File: config.mk
export PLATFORM = ihp-sg13g2
export DESIGN_NAME = sliding_window_3x3_flat
export DESIGN_NICKNAME = d
export VERILOG_FILES = /design/src/rtl/sliding_window_3x3_pkg.sv /design/src/rtl/sliding_window_3x3_if.sv /design/src/rtl/sliding_window_3x3_line_buffer.sv /design/src/rtl/sliding_window_3x3.sv /design/src/flat_wrapper.sv
export SDC_FILE = /design/constraint.sdc
export NUM_CORES = 2
export LEC_CHECK = 0
export BUFFER_PORTS_ARGS = -buffer_cell sg13g2_buf_1
export CAP_MARGIN = 10
export CORE_UTILIZATION = 55
export CTS_BUF_LIST = sg13g2_buf_4
export DETAILED_ROUTE_END_ITERATION = 8
export PLACE_DENSITY = 0.73
export REMOVE_ABC_BUFFERS = 1
export SETUP_SLACK_MARGIN = 0.02
export SYNTH_ARGS = -nofsm -noshare
export SYNTH_HDL_FRONTEND = slang
export SYNTH_SLANG_ARGS = --single-unit
File: constraint.sdc
create_clock -name clk -period 5.32 [get_ports clk]
set_input_delay 0 -clock clk [delete_from_list [all_inputs] [get_ports clk]]
set_output_delay 0 -clock clk [all_outputs]
set_load 0.1 [all_outputs]
File: src/rtl/sliding_window_3x3_pkg.sv
// Purpose: shared pixel/window types for the 3x3 window front end and the filter.
// Latency: n/a (types and constants only).
// Backpressure: n/a.
package swin_pkg;
  localparam int PIX_W = 8;

  typedef logic [PIX_W-1:0] pixel_t;

  // Element k-1 holds sw_pixels<k>: 0 is top-left, 4 the centre, 8 bottom-right.
  typedef pixel_t [8:0] window_t;
endpackage

File: src/rtl/sliding_window_3x3_if.sv
// Purpose: raster pixel input and 3x3 window output bundle of sliding_window_3x3.
// Latency: n/a (wiring only).
// Backpressure: none; every in_valid beat is consumed.
// Ports: in_valid/in_sof/in_pixel from the source, sw_pixels1..9/act/frame_done to the filter.
//   master = pixel source / window consumer side, slave = the window generator.
interface sliding_window_3x3_if;
  import swin_pkg::*;

  logic   in_valid;
  logic   in_sof;
  pixel_t in_pixel;
  pixel_t sw_pixels1, sw_pixels2, sw_pixels3;
  pixel_t sw_pixels4, sw_pixels5, sw_pixels6;
  pixel_t sw_pixels7, sw_pixels8, sw_pixels9;
  logic   act;
  logic   frame_done;

  modport master (
    output in_valid, in_sof, in_pixel,
    input  sw_pixels1, sw_pixels2, sw_pixels3,
    input  sw_pixels4, sw_pixels5, sw_pixels6,
    input  sw_pixels7, sw_pixels8, sw_pixels9,
    input  act, frame_done
  );

  modport slave (
    input  in_valid, in_sof, in_pixel,
    output sw_pixels1, sw_pixels2, sw_pixels3,
    output sw_pixels4, sw_pixels5, sw_pixels6,
    output sw_pixels7, sw_pixels8, sw_pixels9,
    output act, frame_done
  );
endinterface

File: src/rtl/sliding_window_3x3_line_buffer.sv
// Purpose: one image line of pixels, single port, read-before-write.
// Latency: read is combinational from addr; write lands on the rising edge.
// Backpressure: none; a write happens on every cycle with we high.
// Ports: clk, we (write strobe), addr (column), wdata (new pixel), rdata (old pixel at addr).
module line_buffer
  import swin_pkg::*;
#(
  parameter int DEPTH = 256,
  parameter int AW    = $clog2(DEPTH)
) (
  input  logic          clk,
  input  logic          we,
  input  logic [AW-1:0] addr,
  input  pixel_t        wdata,
  output pixel_t        rdata
);

  // Contents are intentionally not reset: the first two lines of every
  // frame overwrite whatever is here before a window can use it.
  pixel_t mem [DEPTH];

  assign rdata = mem[addr];

  always_ff @(posedge clk) begin
    if (we) mem[addr] <= wdata;
  end
endmodule

File: src/rtl/sliding_window_3x3.sv
// Purpose: raster pixel stream to 3x3 neighbourhood windows for interior centres.
// Latency: window completed by the accept at edge N is on the buses after edge N (act=1 one cycle).
// Backpressure: none; every in_valid beat is consumed, outputs hold between accepts.
// Ports: clk, rst (sync, active-high), s = slave side of sliding_window_3x3_if.
module sliding_window_3x3
  import swin_pkg::*;
#(
  parameter int IMG_W = 256,
  parameter int IMG_H = 256
) (
  input logic                 clk,
  input logic                 rst,
  sliding_window_3x3_if.slave s
);

  localparam int CW = $clog2(IMG_W);
  localparam int RW = $clog2(IMG_H);
  localparam logic [CW-1:0] COL_LAST = CW'(IMG_W - 1);
  localparam logic [RW-1:0] ROW_LAST = RW'(IMG_H - 1);

  logic [CW-1:0] col, cur_col;
  logic [RW-1:0] row, cur_row;
  logic          accept;
  pixel_t        lb0_rd, lb1_rd;
  window_t       win;
  logic          act_q, frame_done_q;

  // in_sof forces the accepted pixel to (0,0) whatever the counters say.
  assign cur_col = s.in_sof ? '0 : col;
  assign cur_row = s.in_sof ? '0 : row;
  // A pixel arriving together with reset is dropped, including its buffer write.
  assign accept  = s.in_valid && !rst;

  // lb0 holds line r-1, lb1 holds line r-2; lb1 is fed from lb0's old word.
  line_buffer #(.DEPTH(IMG_W), .AW(CW)) u_lb0 (
    .clk   (clk),
    .we    (accept),
    .addr  (cur_col),
    .wdata (s.in_pixel),
    .rdata (lb0_rd)
  );

  line_buffer #(.DEPTH(IMG_W), .AW(CW)) u_lb1 (
    .clk   (clk),
    .we    (accept),
    .addr  (cur_col),
    .wdata (lb0_rd),
    .rdata (lb1_rd)
  );

  always_ff @(posedge clk) begin
    if (rst) begin
      col          <= '0;
      row          <= '0;
      win          <= '0;
      act_q        <= 1'b0;
      frame_done_q <= 1'b0;
    end else begin
      act_q        <= s.in_valid && (cur_row >= RW'(2)) && (cur_col >= CW'(2));
      frame_done_q <= s.in_valid && (cur_row == ROW_LAST) && (cur_col == COL_LAST);
      if (s.in_valid) begin
        // Shift every row left; the right column takes the two old line
        // words and the incoming pixel.
        for (int r = 0; r < 3; r++) begin
          win[3*r]   <= win[3*r+1];
          win[3*r+1] <= win[3*r+2];
        end
        win[2] <= lb1_rd;
        win[5] <= lb0_rd;
        win[8] <= s.in_pixel;

        if (cur_col == COL_LAST) begin
          col <= '0;
          row <= (cur_row == ROW_LAST) ? '0 : cur_row + 1'b1;
        end else begin
          col <= cur_col + 1'b1;
          row <= cur_row;
        end
      end
    end
  end

  assign s.sw_pixels1 = win[0];
  assign s.sw_pixels2 = win[1];
  assign s.sw_pixels3 = win[2];
  assign s.sw_pixels4 = win[3];
  assign s.sw_pixels5 = win[4];
  assign s.sw_pixels6 = win[5];
  assign s.sw_pixels7 = win[6];
  assign s.sw_pixels8 = win[7];
  assign s.sw_pixels9 = win[8];
  assign s.act        = act_q;
  assign s.frame_done = frame_done_q;
endmodule

File: src/flat_wrapper.sv
// flat-port wrapper written by rule: the top's interface ports become plain ports
module sliding_window_3x3_flat import swin_pkg::*;
#(
  parameter int IMG_W = 256,
  parameter int IMG_H = 256
)
  (clk, rst, s_in_valid, s_in_sof, s_in_pixel, s_sw_pixels1, s_sw_pixels2, s_sw_pixels3, s_sw_pixels4, s_sw_pixels5, s_sw_pixels6, s_sw_pixels7, s_sw_pixels8, s_sw_pixels9, s_act, s_frame_done);
  sliding_window_3x3_if s_i ();
  input logic clk;
  input logic rst;
  input wire logic [$bits(s_i.in_valid)-1:0] s_in_valid;
  input wire logic [$bits(s_i.in_sof)-1:0] s_in_sof;
  input wire logic [$bits(s_i.in_pixel)-1:0] s_in_pixel;
  output wire logic [$bits(s_i.sw_pixels1)-1:0] s_sw_pixels1;
  output wire logic [$bits(s_i.sw_pixels2)-1:0] s_sw_pixels2;
  output wire logic [$bits(s_i.sw_pixels3)-1:0] s_sw_pixels3;
  output wire logic [$bits(s_i.sw_pixels4)-1:0] s_sw_pixels4;
  output wire logic [$bits(s_i.sw_pixels5)-1:0] s_sw_pixels5;
  output wire logic [$bits(s_i.sw_pixels6)-1:0] s_sw_pixels6;
  output wire logic [$bits(s_i.sw_pixels7)-1:0] s_sw_pixels7;
  output wire logic [$bits(s_i.sw_pixels8)-1:0] s_sw_pixels8;
  output wire logic [$bits(s_i.sw_pixels9)-1:0] s_sw_pixels9;
  output wire logic [$bits(s_i.act)-1:0] s_act;
  output wire logic [$bits(s_i.frame_done)-1:0] s_frame_done;
  assign s_i.in_valid = s_in_valid;
  assign s_i.in_sof = s_in_sof;
  assign s_i.in_pixel = s_in_pixel;
  assign s_sw_pixels1 = s_i.sw_pixels1;
  assign s_sw_pixels2 = s_i.sw_pixels2;
  assign s_sw_pixels3 = s_i.sw_pixels3;
  assign s_sw_pixels4 = s_i.sw_pixels4;
  assign s_sw_pixels5 = s_i.sw_pixels5;
  assign s_sw_pixels6 = s_i.sw_pixels6;
  assign s_sw_pixels7 = s_i.sw_pixels7;
  assign s_sw_pixels8 = s_i.sw_pixels8;
  assign s_sw_pixels9 = s_i.sw_pixels9;
  assign s_act = s_i.act;
  assign s_frame_done = s_i.frame_done;
  sliding_window_3x3 #(.IMG_W(IMG_W), .IMG_H(IMG_H)) u_core (.clk(clk), .rst(rst), .s(s_i));
endmodule
Word-level counts from Yosys, hierarchy flattened
Memory sizes are Yosys's and may differ from the RTL's. A register that Yosys moved wholly into a read port is not among the register bits. Cells that the tools add are included.

Register bits: 82. Bits in writable memories: 4096. Output and inout bits: 74. Logic and storage cells: 33. Memories kept: 2.

Memory list: u_core.u_lb0.mem (depth 256, bits a word 8, read ports 1, clocked after memory_dff 0, write ports 1, line sliding_window_3x3_line_buffer.sv:20) `pixel_t mem [DEPTH];`; u_core.u_lb1.mem (depth 256, bits a word 8, read ports 1, clocked after memory_dff 1, write ports 1, line sliding_window_3x3_line_buffer.sv:20).

Add/subtract/negate cells: 2. Magnitude comparators: 2. Equal/unequal tests: 2. Multiplexer cells: 7. Reductions and logical operators: 6.

Operators by type and width (count): two-way mux 8 bit (5); adder 8 x 1 -> 8 bit, second input constant (2); equality test 8 bit, second input constant (2); >= comparator 8 x 2 -> 1 bit, second input constant (2); logical AND 1 bit (5); two-way mux 1 bit (2); logical NOT 1 bit (1).

Logic depth before layout (Yosys ltp)
Depth in word-level cells: 4. Gate-level depth with buffers: 17. Depth with buffers taken out: 9.

Hierarchy
A second synthesis with hierarchy kept.

Cells, all modules: 12393. Area total of the unflattened synthesis: 361692.2 um2.

By module, submodules not included: line_buffer (times used 2, cells an instance 5972, area each 177159.3 um2, seq. area each 100329.1 um2); sliding_window_3x3 (times used 1, cells an instance 449, area each 7373.5 um2, seq. area each 4409.0 um2).

Least setup slack after synthesis
No wires, ideal clock.

Path kind: reg2reg. From: reg u_core.col[1]. To: reg u_core.win, in the netlist u_core.s.sw_pixels6[3]. Arrival time: 1.676 ns. Setup slack: 3.516 ns. Stages on the path, launching flop included: 15. Path buffers: 7. Period minus slack after synthesis: 1.804 ns. Path through: dfrbpq_1 -> buf_8 -> buf_16 -> buf_8 -> buf_8 -> mux4_1 -> a21o_1 -> a221oi_1 -> nor2_1 -> nor4_2 -> and4_1 -> buf_8 -> buf_16 -> buf_8 -> a21oi_1.

Cells in the longest elaborated chain, start to end: 2.

RTL lines: start: declaration (line sliding_window_3x3.sv:21) `logic [CW-1:0] col, cur_col;`; start signal: assignment (line sliding_window_3x3.sv:76) `col <= cur_col + 1'b1;`; two-way mux 8 bit (line sliding_window_3x3.sv:29) `assign cur_col = s.in_sof ? '0 : col;`; memory (256 x 8 bit); end signal: indexed assignment (line sliding_window_3x3.sv:65) `win[3*r] <= win[3*r+1];`; end signal: indexed assignment (line sliding_window_3x3.sv:66) `win[3*r+1] <= win[3*r+2];`; end: declaration (line sliding_window_3x3.sv:25) `window_t win;`.

No other way between the ends. A chain may end at the register's enable or synchronous reset.

Worst setup path in the final report
From: reg u_core.col[1]. To: mem u_core.u_lb1.mem[203][1] (netlist bit).

Cells in the longest elaborated chain, start to end: 2.

RTL lines (line): two-way mux 8 bit (*) (sliding_window_3x3.sv:29); memory (256 x 8 bit); end: declaration (sliding_window_3x3_line_buffer.sv:20).

Every way passes the cells marked *; elsewhere a longest branch is shown, timed or not.

==> impl_metrics.tcl <==
set metrics [dict create \
    ys_dominant_reg_cell "sg13g2_dfrbpq_1" \
    power.static_leakage_nw 18000 \
    synth.area.mux_share_pct 12.2 \
    cell_count_after_synthesis 17700 \
    failing_checks "max-fanout violations" \
    timing.final.max_slew_violations 0 \
    htree_num_levels 7 \
    synth_xor_area_share_pct 0 \
    hold_viol 0 \
    grt_first_pass_wirelength_um 1260000 \
    post_synth.cell_area_avg_um2 20.5 \
    antenna_found_initial 17 \
    cp.arrival_ns 5.55 \
    peak_per_stage_delay_on_the_critical_path_ns 0.42 \
    seq_area_um2 205000 \
    design.die.area_um2 718000 \
    worstSkewPairLatency_ns 0.96 \
    vias_per_cell 6.45 \
    final_cells 23900 \
    util_after_layout_pct 60.8 \
    power-per-cell-area_nw_per_um2 151 \
    row_count 214 \
    io-pin-count 86 \
    drt_first_iter_violations 12100 \
    fillCellCount 32800 \
    fmax_ghz 0.209 \
    required_time_of_the_worst_setup_path_ns 6.09 \
    placed_cells_incl_taps 22400 \
    worst_r2r_path_depth 18 \
    routed_wirelength_um 888000 \
    gp_congestion 0.546 \
    path_buf_inv 9 \
    holdWs_ns 0.258 \
    die_width_um 847 \
    drv.max_cap_violation_count 0 \
    clk_transition_reported_paths_ns 0.06 \
    share_of_the_yosys_chip_area_belonging_to_registers_pct 56.5 \
    routedWlPerCell_um 37.2 \
    holdPathStages 6 \
    layout.cell_area.non_filler_um2 400000 \
    setup.worst_path.class "reg -> reg" \
    cts_root_buf "sg13g2_buf_4" \
    fin_tns_setup_ns 0 \
    grt_setup_unrepaired "false" \
    netlist-cell-type-count 40 \
    synth.ff_latch_count 4186 \
    final_worst_path_period_share_pct 89.8 \
    total_power_mw 60.5 \
    final-setup-viol-count 0 \
    startpoint "u_core.col[1]" \
    crit_slowest_cell "sg13g2_dfrbpq_1" \
    num_vias 154000 \
    detailedRoute.firstPassIterationCount 5 \
    detailed_place.area_um2 382000 \
    worstMarginPinSlew_ns 1.14 \
    crit_fanout 8 \
    synth.cell_area_um2 363000 \
    number_of_buffers_between_clock_root_and_the_deepest_sink 5 \
    final_layout_size_suffix_gt1_share_pct 6.57 \
    area_taken_by_multi_input_logic_gates_um2 126000 \
    number_of_input_and_output_port_buffers_inserted 85 \
    start_util_pct 55.3 \
    placeableCoreArea_um2 657000 \
    cts_made_buffers 924 \
    yosys.area_share.simple_pct 8.40 \
    critical_path.most_common_cell "sg13g2_buf_1" \
    first_global_vias 152000 \
    syn2layout_area_growth_pct 10.0 \
    compound_gate_portion_of_the_synthesized_area_pct 14.2 \
    synth_comb_area_leader "compound AO/OA/AOI/OAI gates" \
    sinks_on_the_clock_net 4186 \
    max-vdd-ir-drop_mv 4.56 \
    timing.critical_path.from_type "flip-flop" \
    status "finished with violations" \
    registers_with_the_most_flip_flops "u_core.u_lb0.mem: 2048 flops, u_core.u_lb1.mem: 2048 flops" \
    design.final.nets 23400 \
    critical-path-top-delay-family "buffers and inverters" \
    synth_warnings 1 \
    layout_min_cycle_time_ns 4.78 \
    worstSetupEndpointType "flip-flop" \
    worst-path-stages 18 \
    cts_tree "built" \
    remaining_drc_errors 0 \
    fin_ws_ns 0.544 \
    fanout_violations 7 \
    place_hpwl_um 688000 \
    clock-skew-final_ns 0.0726 \
    taps_inserted 0 \
    timing.critical_path.cells "buf_2 -> buf_1 -> buf_1 -> buf_1 -> buf_1 -> buf_1 -> mux2_1 -> a22oi_1 -> o21ai_1 -> a22oi_1 -> a21oi_1 -> nor4_1 -> and2_1 -> and3_2 -> buf_2 -> buf_1 -> buf_1 -> a21oi_1" \
    timing.max_slew.rel_slack_pct 54.6 \
    grt-ovfl-total 0 \
    grt_start_max_net_pins 17 \
    detail-route-antenna-nets 0 \
    dieHeight_um 847 \
    global_route.usage.total_pct 15.4 \
    hold_path.class "in -> reg" \
    regToRegStartpoint "u_core.col[1]" \
    min_from "s_in_sof" \
    setup_slack_at_placement_ns 0.0249 \
]
[logic make-up after synthesis]
| family | after synthesis |
|---|---|
| compound gates | 5151 |
| buf+inv | 2208 |
| flops | 4186 |
| mux | 2270 |
| simple gates | 3918 |
| other cells | 1 |
[cell type report]
type / instances / share of cell area [%]
tie cells: 4186 / 7.60
clock inverters: 429 / 0.646
diodes: 11 / 0.0150
flip-flops and latches: 4186 / 51.3
inverters: 93 / 0.138
multi-input cells: 11300 / 31.6
repair buffers: 2669 / 5.15
clock buffers: 965 / 3.51
[worst reg2reg max path: cells and delay by family (launching register included)]
kind	cells	stage delay, ns
mux	1	0.21
simple gates	3	0.88
buf+inv	9	2.36
compound gates	5	0.72
flops	1	0.42
[cells in the mapped netlist, types with 16 or more instances]
master | count | share of area (%)
sg13g2_a21o_1 | 16 | 0.056
sg13g2_a21oi_1 | 2214 | 5.5
sg13g2_a21oi_2 | 200 | 0.80
sg13g2_a221oi_1 | 200 | 0.80
sg13g2_a22oi_1 | 1418 | 4.2
sg13g2_and2_1 | 106 | 0.26
sg13g2_buf_1 | 323 | 0.65
sg13g2_buf_16 | 63 | 0.79
sg13g2_buf_2 | 611 | 1.5
sg13g2_buf_4 | 662 | 2.6
sg13g2_buf_8 | 456 | 3.0
sg13g2_dfrbpq_1 | 4186 | 56
sg13g2_inv_1 | 89 | 0.13
sg13g2_mux2_1 | 2114 | 11
sg13g2_mux4_1 | 156 | 1.6
sg13g2_nand2_1 | 1152 | 2.3
sg13g2_nand2b_1 | 140 | 0.35
sg13g2_nand3_1 | 33 | 0.082
sg13g2_nor2_1 | 2020 | 4.0
sg13g2_nor2b_1 | 17 | 0.042
sg13g2_nor3_1 | 43 | 0.11
sg13g2_nor4_1 | 140 | 0.42
sg13g2_o21ai_1 | 1103 | 2.8
sg13g2_or2_1 | 169 | 0.42
sg13g2_or4_1 | 37 | 0.15
[repair_timing]
item | 4_1_cts | 5_1_grt
gates resized for setup | 0 | 0
hold buffers | 24 | 3
setup buffers | 0 | 3
hold endpoints to repair | 857 | 23
setup endpoints to repair | 0 | 157
[cells in the final DEF (no fill, tap or decap), types with 9 or more instances in the layout]
master / count
sg13g2_nand2b_1: 140
sg13g2_nor3_1: 43
sg13g2_nand3_1: 33
sg13g2_buf_4: 1000
sg13g2_nor2_1: 2020
sg13g2_o21ai_1: 1103
sg13g2_a21o_1: 16
sg13g2_inv_2: 107
sg13g2_antennanp: 11
sg13g2_mux2_1: 2114
sg13g2_buf_1: 2394
sg13g2_buf_2: 193
sg13g2_and4_1: 9
sg13g2_nand2_1: 1152
sg13g2_a22oi_1: 1418
sg13g2_dfrbpq_1: 4186
sg13g2_or4_1: 37
sg13g2_nor2_2: 9
sg13g2_a21oi_1: 2214
sg13g2_dlygate4sd3_1: 27
sg13g2_tiehi: 4186
sg13g2_nand2_2: 15
sg13g2_and2_1: 106
sg13g2_a21oi_2: 200
sg13g2_buf_8: 19
sg13g2_nor2b_1: 17
sg13g2_mux4_1: 156
sg13g2_inv_4: 10
sg13g2_inv_1: 403
sg13g2_or2_1: 169
sg13g2_a221oi_1: 200
sg13g2_nor4_1: 140
sg13g2_nand4_1: 9
[power by group]
| group | internal [mW] | switching, mW |
|---|---|---|
| clock | 6.96 | 8.14 |
| sequential | 42.5 | 0.0570 |
| combinational | 0.675 | 2.16 |
| total | 50.1 | 10.4 |
[final timing paths]
| path | endpoint | slack [ns] |
|---|---|---|
| max | u_core.u_lb1.mem[203][1] | 0.54 |
| max reg2reg | u_core.u_lb1.mem[203][1] | 0.54 |
| min | u_core.row[5] | 0.26 |
| min reg2reg | u_core.u_lb1.mem[163][5] | 0.29 |
[metal layers]
layer / vias up / GRT usage, % / routed length (µm)
Metal5: - / 0.192 / 5620
Metal4: 311 / 1.78 / 70000
Metal3: 6860 / 25.9 / 407000
Metal2: 73200 / 34.5 / 405000
Metal1: 73700 / - / -
Note: power is estimated with default switching activity, not from simulation.
